### config.mk
export PLATFORM = ihp-sg13g2
export DESIGN_NAME = biquad8_coeff_loader
export DESIGN_NICKNAME = d
export VERILOG_FILES = /design/src/rtl/biquad8_coeff_loader.sv
export SDC_FILE = /design/constraint.sdc
export NUM_CORES = 1
export LEC_CHECK = 0
export BUFFER_PORTS_ARGS = -buffer_cell sg13g2_buf_2
export CAP_MARGIN = 20
export CORE_MARGIN = 20
export CORE_UTILIZATION = 55
export DETAILED_ROUTE_END_ITERATION = 6
export HOLD_SLACK_MARGIN = 0.08
export PLACE_DENSITY = 0.83
export SYNTH_ARGS = -nofsm -noshare
export SYNTH_HDL_FRONTEND = slang
export SYNTH_SLANG_ARGS = --single-unit
### constraint.sdc
create_clock -name clk -period 1.4 [get_ports clk]
set_input_delay 0.28 -clock clk [delete_from_list [all_inputs] [get_ports clk]]
set_output_delay 0.28 -clock clk [all_outputs]
set_load 0.01 [all_outputs]
### src/rtl/biquad8_coeff_loader.sv
// biquad8_coeff_loader: stages coefficients and plays them out as a shift burst followed by one update strobe
module biquad8_coeff_loader #(
   parameter int NCOEFF       = 2,
   parameter int ADRBITS      = 1,
   parameter int CWIDTH       = 18,
   parameter int UPDATE_DELAY = 2
) (
   input  logic              clk,
   input  logic              rst,
   input  logic [ADRBITS-1:0] s_adr_i,
   input  logic [CWIDTH-1:0] s_dat_i,
   input  logic              s_wr_i,
   input  logic              commit_i,
   input  logic              clr_err_i,
   output logic              busy_o,
   output logic              done_o,
   output logic              overrun_o,
   output logic [CWIDTH-1:0] coeff_dat_o,
   output logic              coeff_wr_o,
   output logic              coeff_update_o
);
   localparam int CNTW = (ADRBITS > 4) ? ADRBITS : 4;
   typedef enum logic [2:0] {IDLE, LOAD, WAIT, UPDATE, DONE} state_t;
   state_t            state_q, state_d;
   logic [CNTW-1:0]   cnt_q, cnt_d;
   logic [CWIDTH-1:0] stage_q [NCOEFF];
   logic [CWIDTH-1:0] stage_d [NCOEFF];
   logic [CWIDTH-1:0] work_q [NCOEFF];
   logic [CWIDTH-1:0] work_d [NCOEFF];
   logic              accept;
   logic              busy_q, busy_d, done_q, done_d, overrun_q, overrun_d;
   logic              wr_q, wr_d, upd_q, upd_d;
   logic [CWIDTH-1:0] dat_q, dat_d;
   // staging writes are merged before the snapshot so a same-cycle write wins
   always_comb begin
      accept  = commit_i && !busy_q;
      stage_d = stage_q;
      for (int i = 0; i < NCOEFF; i++)
         if (s_wr_i && s_adr_i == ADRBITS'(i)) stage_d[i] = s_dat_i;
      work_d = work_q;
      if (accept) work_d = stage_d;
   end
   // next state and next-cycle outputs, so every output leaves a flop
   always_comb begin
      state_d = state_q;
      cnt_d   = cnt_q;
      case (state_q)
         IDLE, DONE: begin
            state_d = accept ? LOAD : IDLE;
            cnt_d   = CNTW'(NCOEFF - 1);
         end
         LOAD: begin
            state_d = (cnt_q == '0) ? WAIT : LOAD;
            cnt_d   = (cnt_q == '0) ? CNTW'(UPDATE_DELAY - 1) : cnt_q - CNTW'(1);
         end
         WAIT: begin
            state_d = (cnt_q == '0) ? UPDATE : WAIT;
            cnt_d   = cnt_q - CNTW'(1);
         end
         UPDATE: state_d = DONE;
         default: state_d = IDLE;
      endcase
      wr_d   = state_d == LOAD;
      upd_d  = state_d == UPDATE;
      done_d = state_d == DONE;
      busy_d = state_d inside {LOAD, WAIT, UPDATE};
      dat_d  = '0;
      for (int i = 0; i < NCOEFF; i++)
         if (wr_d && cnt_d == CNTW'(i)) dat_d = work_d[i];
      overrun_d = (commit_i && busy_q) || (overrun_q && !clr_err_i);
   end
   // state, buffers and output registers
   always_ff @(posedge clk) begin
      if (rst) begin
         state_q   <= IDLE;
         cnt_q     <= '0;
         stage_q   <= '{default: '0};
         work_q    <= '{default: '0};
         busy_q    <= 1'b0;
         done_q    <= 1'b0;
         overrun_q <= 1'b0;
         wr_q      <= 1'b0;
         upd_q     <= 1'b0;
         dat_q     <= '0;
      end else begin
         state_q   <= state_d;
         cnt_q     <= cnt_d;
         stage_q   <= stage_d;
         work_q    <= work_d;
         busy_q    <= busy_d;
         done_q    <= done_d;
         overrun_q <= overrun_d;
         wr_q      <= wr_d;
         upd_q     <= upd_d;
         dat_q     <= dat_d;
      end
   end
   assign busy_o         = busy_q;
   assign done_o         = done_q;
   assign overrun_o      = overrun_q;
   assign coeff_dat_o    = dat_q;
   assign coeff_wr_o     = wr_q;
   assign coeff_update_o = upd_q;
endmodule

==> run_results.csv, run 1 <==
group,metric,value,unit
outcome,status,"finished with violations",
place,dpl-instance-area,0.00949,mm2
timing,fin_skew,0.00342,ns
die,initial_core_util,0.580,
cells_and_area,antenna_cells,0,
cells_and_area,finish.instance_area,0.00994,mm2
yosys,ys_ff_latch,101,
timing,clock.fmax,0.793,GHz
setup_path,r2r_end,"coeff_dat_o[5]",
die,io_pins,47,
yosys,synth_cell_types,29,
yosys,synth.largest_area_cell,"dfrbpq_1",
global_routing,grt_max_degree,17,
cts,cts.reportedPaths.clkPinSlew,0.04,ns
cts,cts_buffers,17,
yosys,avgSynthCellArea,20.0,um2
die,die_h,163,um
cells_and_area,drive_gt1_frac,0.123,
cts,tritoncts,"done",
setup_path,start_kind,"flip-flop",
drt,detail-route-antenna-nets,0,
place,portBuffers,46,
setup_path,worstSetupEndpointType,"flip-flop",
yosys,synthCells,418,
cells_and_area,nets,623,
setup_path,rr_worst_depth,6,
setup_path,path_max_fanout,8,
pwr,vdd_drop_max,7.36,mV
worst_hold_path,min_to,"cnt_q[2]",
die,rows,31,
worst_hold_path,holdCritPathClass,"input pin to flip-flop",
cts,cts.sinks,101,
setup_path,path_class,"flip-flop to flip-flop",
place,dp.cells,580,
place,place.gp.congestion,0.490,
timing,hold_viol,0,
yosys,synth_top_area_frac,0.592,
cts,h-tree-depth,4,
cts,cts_setup_buffers,0,
cts,cts_buffer_depth,2,
setup_path,worstPathCellList,"or4_2, nand3_1, a21oi_2, buf_2, nand3b_1, a21oi_1",
worst_hold_path,min_path_cells,2,
place,dp_hpwl,10300,um
die,die_x,163,um
die,core,0.0144,mm2
timing,slew_headroom,0.895,
drt,vias,3160,
drt,avgViaCountPerCell,5.20,
cells_and_area,final_cells,608,
die,nWellTaps,0,
drt,drt_iter0_markers,215,
cells_and_area,syn_to_final_growth,19.1,%
pwr,cellPowerDensity,669,mW/mm2
global_routing,grt_pass1_vias,3365,
worst_hold_path,hold_start,"rst",
setup_path,critical_path_required,1.60,ns
drt,first_pass_iters,4,
timing,fin_crit_sh,0.901,
yosys,synth_warnings,1,
global_routing,grt_pass1_wl,21900,um
die,die_area,0.0266,mm2
flow_run,drv_cap,0,
pwr,total_leakage_power,336,nW
yosys,synthTopCellsByArea,"dfrbpq_1 (59%), mux2_1 (12%), nor2b_1 (8.1%)",
setup_path,cp_slowest_cell,"dfrbpq_1",
global_routing,antenna_found_initial,0,
drt,avgRoutedWirePerCell,22.1,um
global_routing,grt_overflow,0,
setup_path,r2r-start,"cnt_q[0]",
timing,grt_setup_unrepaired,"false",
setup_path,cp.arrival,1.46,ns
cts,clock_latency,0.34,ns
timing,setup_viol,0,
timing,drv_slew,0,
cells_and_area,fillers,653,
cts,cts_root_buffer,"buf_4",
timing,period_needed,1.26,ns
yosys,synth.cell_area,0.00835,mm2
timing,fin_tns_setup,0,ns
setup_path,critPathMaxStageDelay,0.27,ns
outcome,violations,"max-fanout violations",
global_routing,track_usage,0.0737,
drt,drc,0,
setup_path,reg2reg_setup_slack,0.14,ns
timing,max_slew.worst_pin.slew,0.263,ns
timing,drv_fanout,1,
drt,drt_wl_total,13400,um
yosys,seq_area_frac_synth,0.592,
-- cell families after synthesis --
family | count (synthesis) | synth area share
AND/OR/NAND/NOR | 160 | 0.173
flip-flops | 101 | 0.592
AO/OA/AOI/OAI | 54 | 0.0621
multiplexers | 54 | 0.117
buffers and inverters | 47 | 0.0521
XOR/XNOR | 1 | 0.00174
other | 1 | 0.000869
-- registers in the layout, summed over array words and instances (netlist names) --
signal          flops
coeff_wr_o          1
work_q             36
state_q             3
busy_o              1
coeff_update_o      1
coeff_dat_o        18
cnt_q               4
overrun_o           1
stage_q            36
-- critical path, delay by kind of cell (launching register included) --
kind,cells,cell delay [ns]
simple gates,3,0.37
compound gates,2,0.32
flops,1,0.27
buf+inv,1,0.17
-- worst max-delay path by stage --
stage / startpoint / endpoint / cells after the start / slack, ns
floorplan: s_adr_i / coeff_dat_o[5] / 7 / 0.37
global placement: s_adr_i / coeff_dat_o[8] / 7 / 0.11
detailed placement: s_adr_i / coeff_dat_o[11] / 7 / 0.08
CTS: state_q[0] / coeff_dat_o[11] / 6 / 0.10
global route: cnt_q[0] / coeff_dat_o[5] / 6 / 0.04
finish: cnt_q[0] / coeff_dat_o[5] / 6 / 0.14
-- power by group --
part | switching, W | internal, W
logic | 0.000422 | 0.000384
clock network | 0.000702 | 0.000887
registers | 0.0000555 | 0.00420
total | 0.00118 | 0.00547
-- metal layers --
metal	routed length, um	GRT usage	vias to the layer above	share of wire
Metal5	16	0	-	0.0012
Metal4	423	0.00258	2	0.031
Metal3	5640	0.110	62	0.42
Metal2	7360	0.193	1365	0.55
Metal1	-	-	1731	-
-- synth_stat cells --
library cell,instances
a21o_1,2
tiehi,1
a21oi_2,2
buf_2,3
mux2_1,54
or2_1,2
nand3_1,2
nor2_1,28
nor3_2,1
or3_1,1
buf_1,12
a22oi_1,3
dfrbpq_1,101
buf_4,2
nand2b_1,5
buf_8,7
or4_2,1
nand3b_1,18
inv_2,1
nand2_1,23
nor3_1,2
inv_1,22
xnor2_1,1
nor4_1,1
and3_1,1
a21oi_1,41
a221oi_1,1
o21ai_1,5
nor2b_1,75
-- layout make-up --
type                       count  area (um2)  share of cell area
clock buffer                  17         392              0.0394
clock inverter                11        59.9             0.00602
inverter                      23         127              0.0128
multi-input combinational    269        2960               0.298
sequential                   101        4950               0.498
tie                          101         733              0.0737
timing repair buffer          86         724              0.0728
-- per-stage QoR --
step,hold WS (ns),util,setup WS [ns],total power (W)
detailed placement,0.301,0.659,0.0834,0.00510
finish,0.117,0.691,0.138,0.00665
global route,0.122,0.691,0.0428,0.00691
floorplan,0.307,-,0.368,0.00490
global placement,0.296,0.659,0.108,0.00507
CTS,0.110,0.691,0.101,0.00670
-- placed cells by master (no fill, tap or decap) --
| cell type | Yosys | layout |
|---|---|---|
| a21o_1 | 2 | 2 |
| a21oi_1 | 41 | 41 |
| a21oi_2 | 2 | 2 |
| a221oi_1 | 1 | 1 |
| a22oi_1 | 3 | 3 |
| and3_2 | 0 | 1 |
| buf_1 | 12 | 34 |
| buf_2 | 3 | 51 |
| buf_4 | 2 | 2 |
| buf_8 | 7 | 16 |
| dfrbpq_1 | 101 | 101 |
| inv_1 | 22 | 33 |
| inv_2 | 1 | 1 |
| mux2_1 | 54 | 54 |
| nand2_1 | 23 | 23 |
| nand2b_1 | 5 | 5 |
| nand3_1 | 2 | 2 |
| nand3b_1 | 18 | 18 |
| nor2_1 | 28 | 28 |
| nor2b_1 | 75 | 75 |
| nor3_1 | 2 | 2 |
| nor3_2 | 1 | 1 |
| nor4_1 | 1 | 1 |
| o21ai_1 | 5 | 5 |
| or2_1 | 2 | 2 |
| or3_1 | 1 | 1 |
| or4_2 | 1 | 1 |
| tiehi | 1 | 101 |
| xnor2_1 | 1 | 1 |
-- what timing repair did --
item | in CTS | in global routing
endpoints found under the hold margin | 0 | 0
endpoints found under the setup margin | 0 | 1
gates resized for setup | 0 | 1
hold buffers | 0 | 0
(Power assumes the default switching activity.)
==> run 2: changes to the inputs <==
Settings changed: GPL_TIMING_DRIVEN set to 0.
==> run 2 against run 1 <==
Effect of this change: the flow still finishes with violations (max-fanout violations); clock skew about the same; flip-flop and latch count unchanged; routed wire length increased by 12%; combinational power increased by 19%; maximum frequency decreased by 6.3%; sequential share of layout area decreased by 1.6 points; largest cell class unchanged; largest power group unchanged; highest routed layer is now Metal4.
==> run_results.csv, run 2 (synthesis gave the netlist of run 1 again) <==
group,metric,value,unit
pwr,internal_power,0.00557,W
drt,avgRoutedWirePerCell,24.2,um
drt,wl_metal3,6530,um
timing,drv_slew,0,
global_routing,grt_overflow,0,
pwr,seq_power_share,0.624,
setup_path,reg2reg_setup_slack,0.08,ns
timing,drv_fanout,1,
setup_path,path_max_fanout,8,
drt,detail-route-antenna-nets,0,
setup_path,cp_top_family,"buffers and inverters",
timing,hold_viol,0,
outcome,status,"finished with violations",
timing,period_needed,1.35,ns
cells_and_area,syn_to_final_growth,23.2,%
die,nWellTaps,0,
timing,setup_viol,0,
timing,fin_crit_sh,0.961,
drt,drc,0,
setup_path,critPathMaxStageDelay,0.25,ns
die,die_area,0.0266,mm2
cts,cts_buffers,17,
setup_path,critical_path_required,1.62,ns
timing,slew_headroom,0.887,
cells_and_area,drive_gt1_frac,0.163,
setup_path,worstPathCellList,"buf_2, nand2b_1, buf_4, buf_1, buf_8, buf_2, mux2_1, mux2_1, nand2_1, a21oi_2",
cells_and_area,fillers,649,
drt,avgViaCountPerCell,5.44,
outcome,violations,"max-fanout violations",
pwr,cellPowerDensity,663,mW/mm2
pwr,combinationalPowerShare,0.141,
cts,clock_latency,0.34,ns
cells_and_area,final_common_cell,"tiehi",
drt,wl_metal2,8000,um
setup_path,worstSetupEndpointType,"flip-flop",
place,place.gp.congestion,0.497,
timing,fin_skew,0.00324,ns
global_routing,antenna_found_initial,0,
setup_path,path_class,"input pin to flip-flop",
pwr,swShare,0.183,
timing,max_slew.worst_pin.slew,0.283,ns
global_routing,grt_pass1_wl,23400,um
cells_and_area,nets,635,
setup_path,path_buf_inv,5,
cts,cts.reportedPaths.clkPinSlew,0.04,ns
pwr,total_leakage_power,321,nW
drt,vias,3375,
setup_path,cp.arrival,1.57,ns
setup_path,start_kind,"input pin",
drt,drt_wl_total,15000,um
die,initial_core_util,0.580,
drt,metal4_wirelength,490,um
place,dp_hpwl,11200,um
timing,worst_hold_slack,0.153,ns
cts,h-tree-depth,4,
drt,drt_iter0_markers,131,
die,core,0.0144,mm2
global_routing,grt_pass1_vias,3513,
place,dpl-instance-area,0.00967,mm2
pwr,vdd_drop_max,6.12,mV
cts,tritoncts,"done",
cells_and_area,postLayoutCoreUtil,0.714,
die,rows,31,
die,io_pins,47,
drt,first_pass_iters,6,
flow_run,drv_cap,0,
worst_hold_path,holdCritPathClass,"input pin to flip-flop",
die,die_x,163,um
pwr,p_switching,0.00125,W
cts,cts_root_buffer,"buf_4",
setup_path,cp_slowest_cell,"buf_1",
cells_and_area,antenna_cells,0,
cts,cts.sinks,101,
global_routing,track_usage,0.0791,
die,die_h,163,um
global_routing,grt_max_degree,17,
place,portBuffers,45,
timing,clock.fmax,0.743,GHz
pwr,pwr-share-clk,0.235,
cts,cts_buffer_depth,2,
cells_and_area,finish.instance_area,0.0103,mm2
cells_and_area,final_cell_mix,"tiehi (101), dfrbpq_1 (100), nor2b_1 (75), mux2_1 (54), buf_2 (53)",
[run 2: cell count changes in the layout (fill, tap and decap cells not counted), sizes merged]
cell and change:
buf +12
[run 2: area by class of cell]
cell class | instances | area (um2) | area share
inverters | 23 | 131 | 0.0127
multi-input cells | 269 | 2990 | 0.290
tie cells | 101 | 733 | 0.0713
clock inverters | 11 | 59.9 | 0.00582
flip-flops and latches | 101 | 4950 | 0.481
repair buffers | 74 | 726 | 0.0706
plain buffers | 24 | 308 | 0.0300
clock buffers | 17 | 392 | 0.0381
[run 2: final timing paths]
kind                                         to        from  cells after the start
worst max-delay path             coeff_dat_o[5]     s_adr_i                     10
worst min-delay path                  overrun_o   clr_err_i                      4
worst max register to register  coeff_dat_o[15]  state_q[0]                     11
worst min register to register        overrun_o   overrun_o                      2
[run 2: layer usage]
metal	GRT usage	share of wire	up-vias
Metal2	0.200	0.53	1529
Metal4	0.000689	0.033	0
Metal3	0.124	0.43	89
Metal5	0	0	-
Metal1	-	-	1757
[run 2: tightest hold or removal path, cell delays in order]
cell and delay, ns:
buf_2 0.05, inv_1 0.03, a22oi_1 0.06, nor2_1 0.04
[run 2: stage by stage]
step | cells | total power (W) | TNS (ns) | worst slack (ns)
6_report | 620 | 0.00682 | 0 | 0.0541
5_1_grt | 620 | 0.00703 | -0.00203 | -0.00203
4_1_cts | 617 | 0.00679 | 0 | 0.00768
3_5_place_dp | 589 | 0.00517 | -13.81 | -0.433
3_3_place_gp | 563 | 0.00510 | 0 | 0.0952
2_1_floorplan | 518 | 0.00490 | 0 | 0.368
[run 2: timing repair]
item / 4_1_cts / 5_1_grt
endpoints found under the setup margin: 27 / 15
resized for setup: 24 / 12
pin swaps: 1 / 4
setup buffers: 0 / 3
cloned: 0 / 0
hold buffers: 0 / 0
[run 2: power groups by stage]
stage,Clock [W],Combinational (W),Sequential (W)
6_report,0.00161,0.000961,0.00425
3_5_place_dp,0,0.000877,0.00430
5_1_grt,0.00172,0.00105,0.00426
3_3_place_gp,0,0.000812,0.00429
2_1_floorplan,0,0.000598,0.00430
4_1_cts,0.00163,0.000913,0.00425
==> run 3: changes to the inputs <==
Settings changed: CELL_PAD_IN_SITES_DETAIL_PLACEMENT set to 2, CELL_PAD_IN_SITES_GLOBAL_PLACEMENT set to 2, CORE_UTILIZATION 55 to 41, PLACE_DENSITY 0.83 to 0.86.
==> run 3 against run 2 <==
Effect of this change: maximum frequency is 1.4% higher; design area increased by 3.5%; the flow still finishes with violations (max-fanout violations); clock skew grew 0.0039 ns; largest power group unchanged; critical endpoint is now coeff_dat_o[6]; clock power is 63% higher; via count down 0.18%; register-to-register slack about the same; power grew 16%; hold slack gained 0.069 ns; sequential power barely moved; combinational power up 5%; sequential share of layout area down 1.6 points.
==> run_results.csv, run 3 (synthesis gave the netlist of run 1 again) <==
group,metric,value,unit
timing,slew_headroom,0.899,
drt,avgViaCountPerCell,5.43,
timing,max_slew.worst_pin.slew,0.252,ns
place,portBuffers,45,
cells_and_area,antenna_cells,0,
place,place.gp.congestion,0.480,
die,io_pins,47,
drt,detail-route-antenna-nets,0,
timing,drv_fanout,1,
timing,period_needed,1.33,ns
global_routing,grt_pass1_vias,3754,
place,dp_hpwl,14000,um
cells_and_area,postLayoutCoreUtil,0.534,
drt,drt_wl_total,18900,um
cells_and_area,nets,636,
setup_path,cp.arrival,1.49,ns
timing,fin_crit_sh,0.948,
cells_and_area,syn_to_final_growth,27.5,%
die,die_h,183,um
cts,cts_buffers,17,
global_routing,track_usage,0.0791,
outcome,violations,"max-fanout violations",
die,rows,37,
outcome,status,"finished with violations",
pwr,cellPowerDensity,742,mW/mm2
drt,drt_iter0_markers,143,
cells_and_area,fillers,1194,
cts,hold_buffers,0,
pwr,total_leakage_power,637,nW
setup_path,critical_path_required,1.56,ns
cts,clock_latency,0.30,ns
global_routing,antenna_found_initial,0,
die,die_x,183,um
cts,h-tree-depth,4,
cells_and_area,final_common_cell,"tiehi",
cells_and_area,finish.instance_area,0.0106,mm2
drt,avgRoutedWirePerCell,30.5,um
timing,hold_viol,0,
cts,cts.reportedPaths.clkPinSlew,0.03,ns
cells_and_area,final_cell_mix,"tiehi (101), dfrbpq_1 (100), nor2b_1 (75), buf_2 (56), mux2_1 (54)",
cts,cts_root_buffer,"buf_8",
drt,drc,0,
timing,clock.fmax,0.753,GHz
timing,fin_tns_setup,0,ns
timing,grt_setup_unrepaired,"false",
flow_run,drv_cap,0,
timing,worst_hold_slack,0.222,ns
die,initial_core_util,0.419,
die,die_area,0.0334,mm2
timing,drv_slew,0,
drt,first_pass_iters,4,
place,dpl-instance-area,0.00967,mm2
die,nWellTaps,0,
cells_and_area,drive_gt1_frac,0.166,
setup_path,start_kind,"flip-flop",
cts,cts_buffer_depth,2,
setup_path,path_max_fanout,8,
setup_path,path_class,"flip-flop to flip-flop",
die,core,0.0199,mm2
timing,setup_viol,0,
global_routing,grt_max_degree,17,
global_routing,grt_pass1_wl,28800,um
cts,tritoncts,"done",
cts,cts.sinks,101,
drt,vias,3369,
setup_path,worstSetupEndpointType,"flip-flop",
pwr,vdd_drop_max,14.3,mV
timing,fin_skew,0.00710,ns
global_routing,grt_overflow,0,
worst_hold_path,holdCritPathClass,"input pin to flip-flop",
[run 3: changes by cell type in the layout (fill, tap and decap cells not counted), moves of 2 or more]
| cell | change |
|---|---|
| a21oi_1 | +2 |
| buf_2 | +3 |
| buf_8 | -15 |
| nor2_1 | -2 |
| nor2_2 | +2 |
| buf_16 | +16 |
| a21oi_2 | -2 |
| buf_4 | -2 |
[run 3: what timing repair did]
action / 4_1_cts / 5_1_grt
endpoints found under the setup margin: 31 / 17
setup buffers: 1 / 3
resized for setup: 27 / 10
pin swaps: 1 / 4
[run 3: per-layer routing]
| metal | share of wire | up-vias | routed length (um) | GRT usage |
|---|---|---|---|---|
| Metal1 | - | 1762 | - | - |
| Metal2 | 0.58 | 1562 | 11000 | 0.216 |
| Metal3 | 0.40 | 45 | 7590 | 0.113 |
| Metal4 | 0.021 | 0 | 394 | 0.000405 |
| Metal5 | 0 | - | 0 | 0 |
[run 3: through the flow]
step	power, W	setup WS, ns	cells
6_report	0.00790	0.0725	621
5_1_grt	0.00814	0.00613	621
4_1_cts	0.00790	0.00189	618
3_5_place_dp	0.00522	-0.505	589
3_3_place_gp	0.00513	0.0836	563
2_1_floorplan	0.00490	0.368	518
[run 3: area by class of cell]
type / instances / area [um2] / share of cell area
Clock buffer: 17 / 749 / 0.0704
Sequential cell: 101 / 4950 / 0.465
Clock inverter: 11 / 59.9 / 0.00562
Inverter: 23 / 131 / 0.0123
Buffer: 24 / 308 / 0.0290
Multi-Input combinational cell: 269 / 2980 / 0.280
Tie cell: 101 / 733 / 0.0689
Timing Repair Buffer: 75 / 731 / 0.0687
[run 3: worst paths after layout]
kind                                  from              to  slack, ns  depth (start not counted)
worst max-delay path                busy_o  coeff_dat_o[6]       0.07                          8
worst min-delay path             clr_err_i       overrun_o       0.22                          4
worst max register to register      busy_o  coeff_dat_o[6]       0.07                          8
worst min register to register  state_q[2]      state_q[2]       0.26                          1
[run 3: where the power goes]
group          total (W)  switching, W  internal [W]
Sequential       0.00426     0.0000548       0.00421
Combinational    0.00101      0.000527      0.000481
Clock            0.00263      0.000890       0.00173
Total            0.00790       0.00147       0.00642
[run 3: critical path, stage by stage (launching register included)]
cell      delay [ns]
dfrbpq_1        0.21
nand2b_1        0.09
buf_2           0.09
buf_2           0.14
buf_1           0.16
buf_4           0.16
nor2_1          0.07
nand3b_1        0.13
a21oi_1         0.13
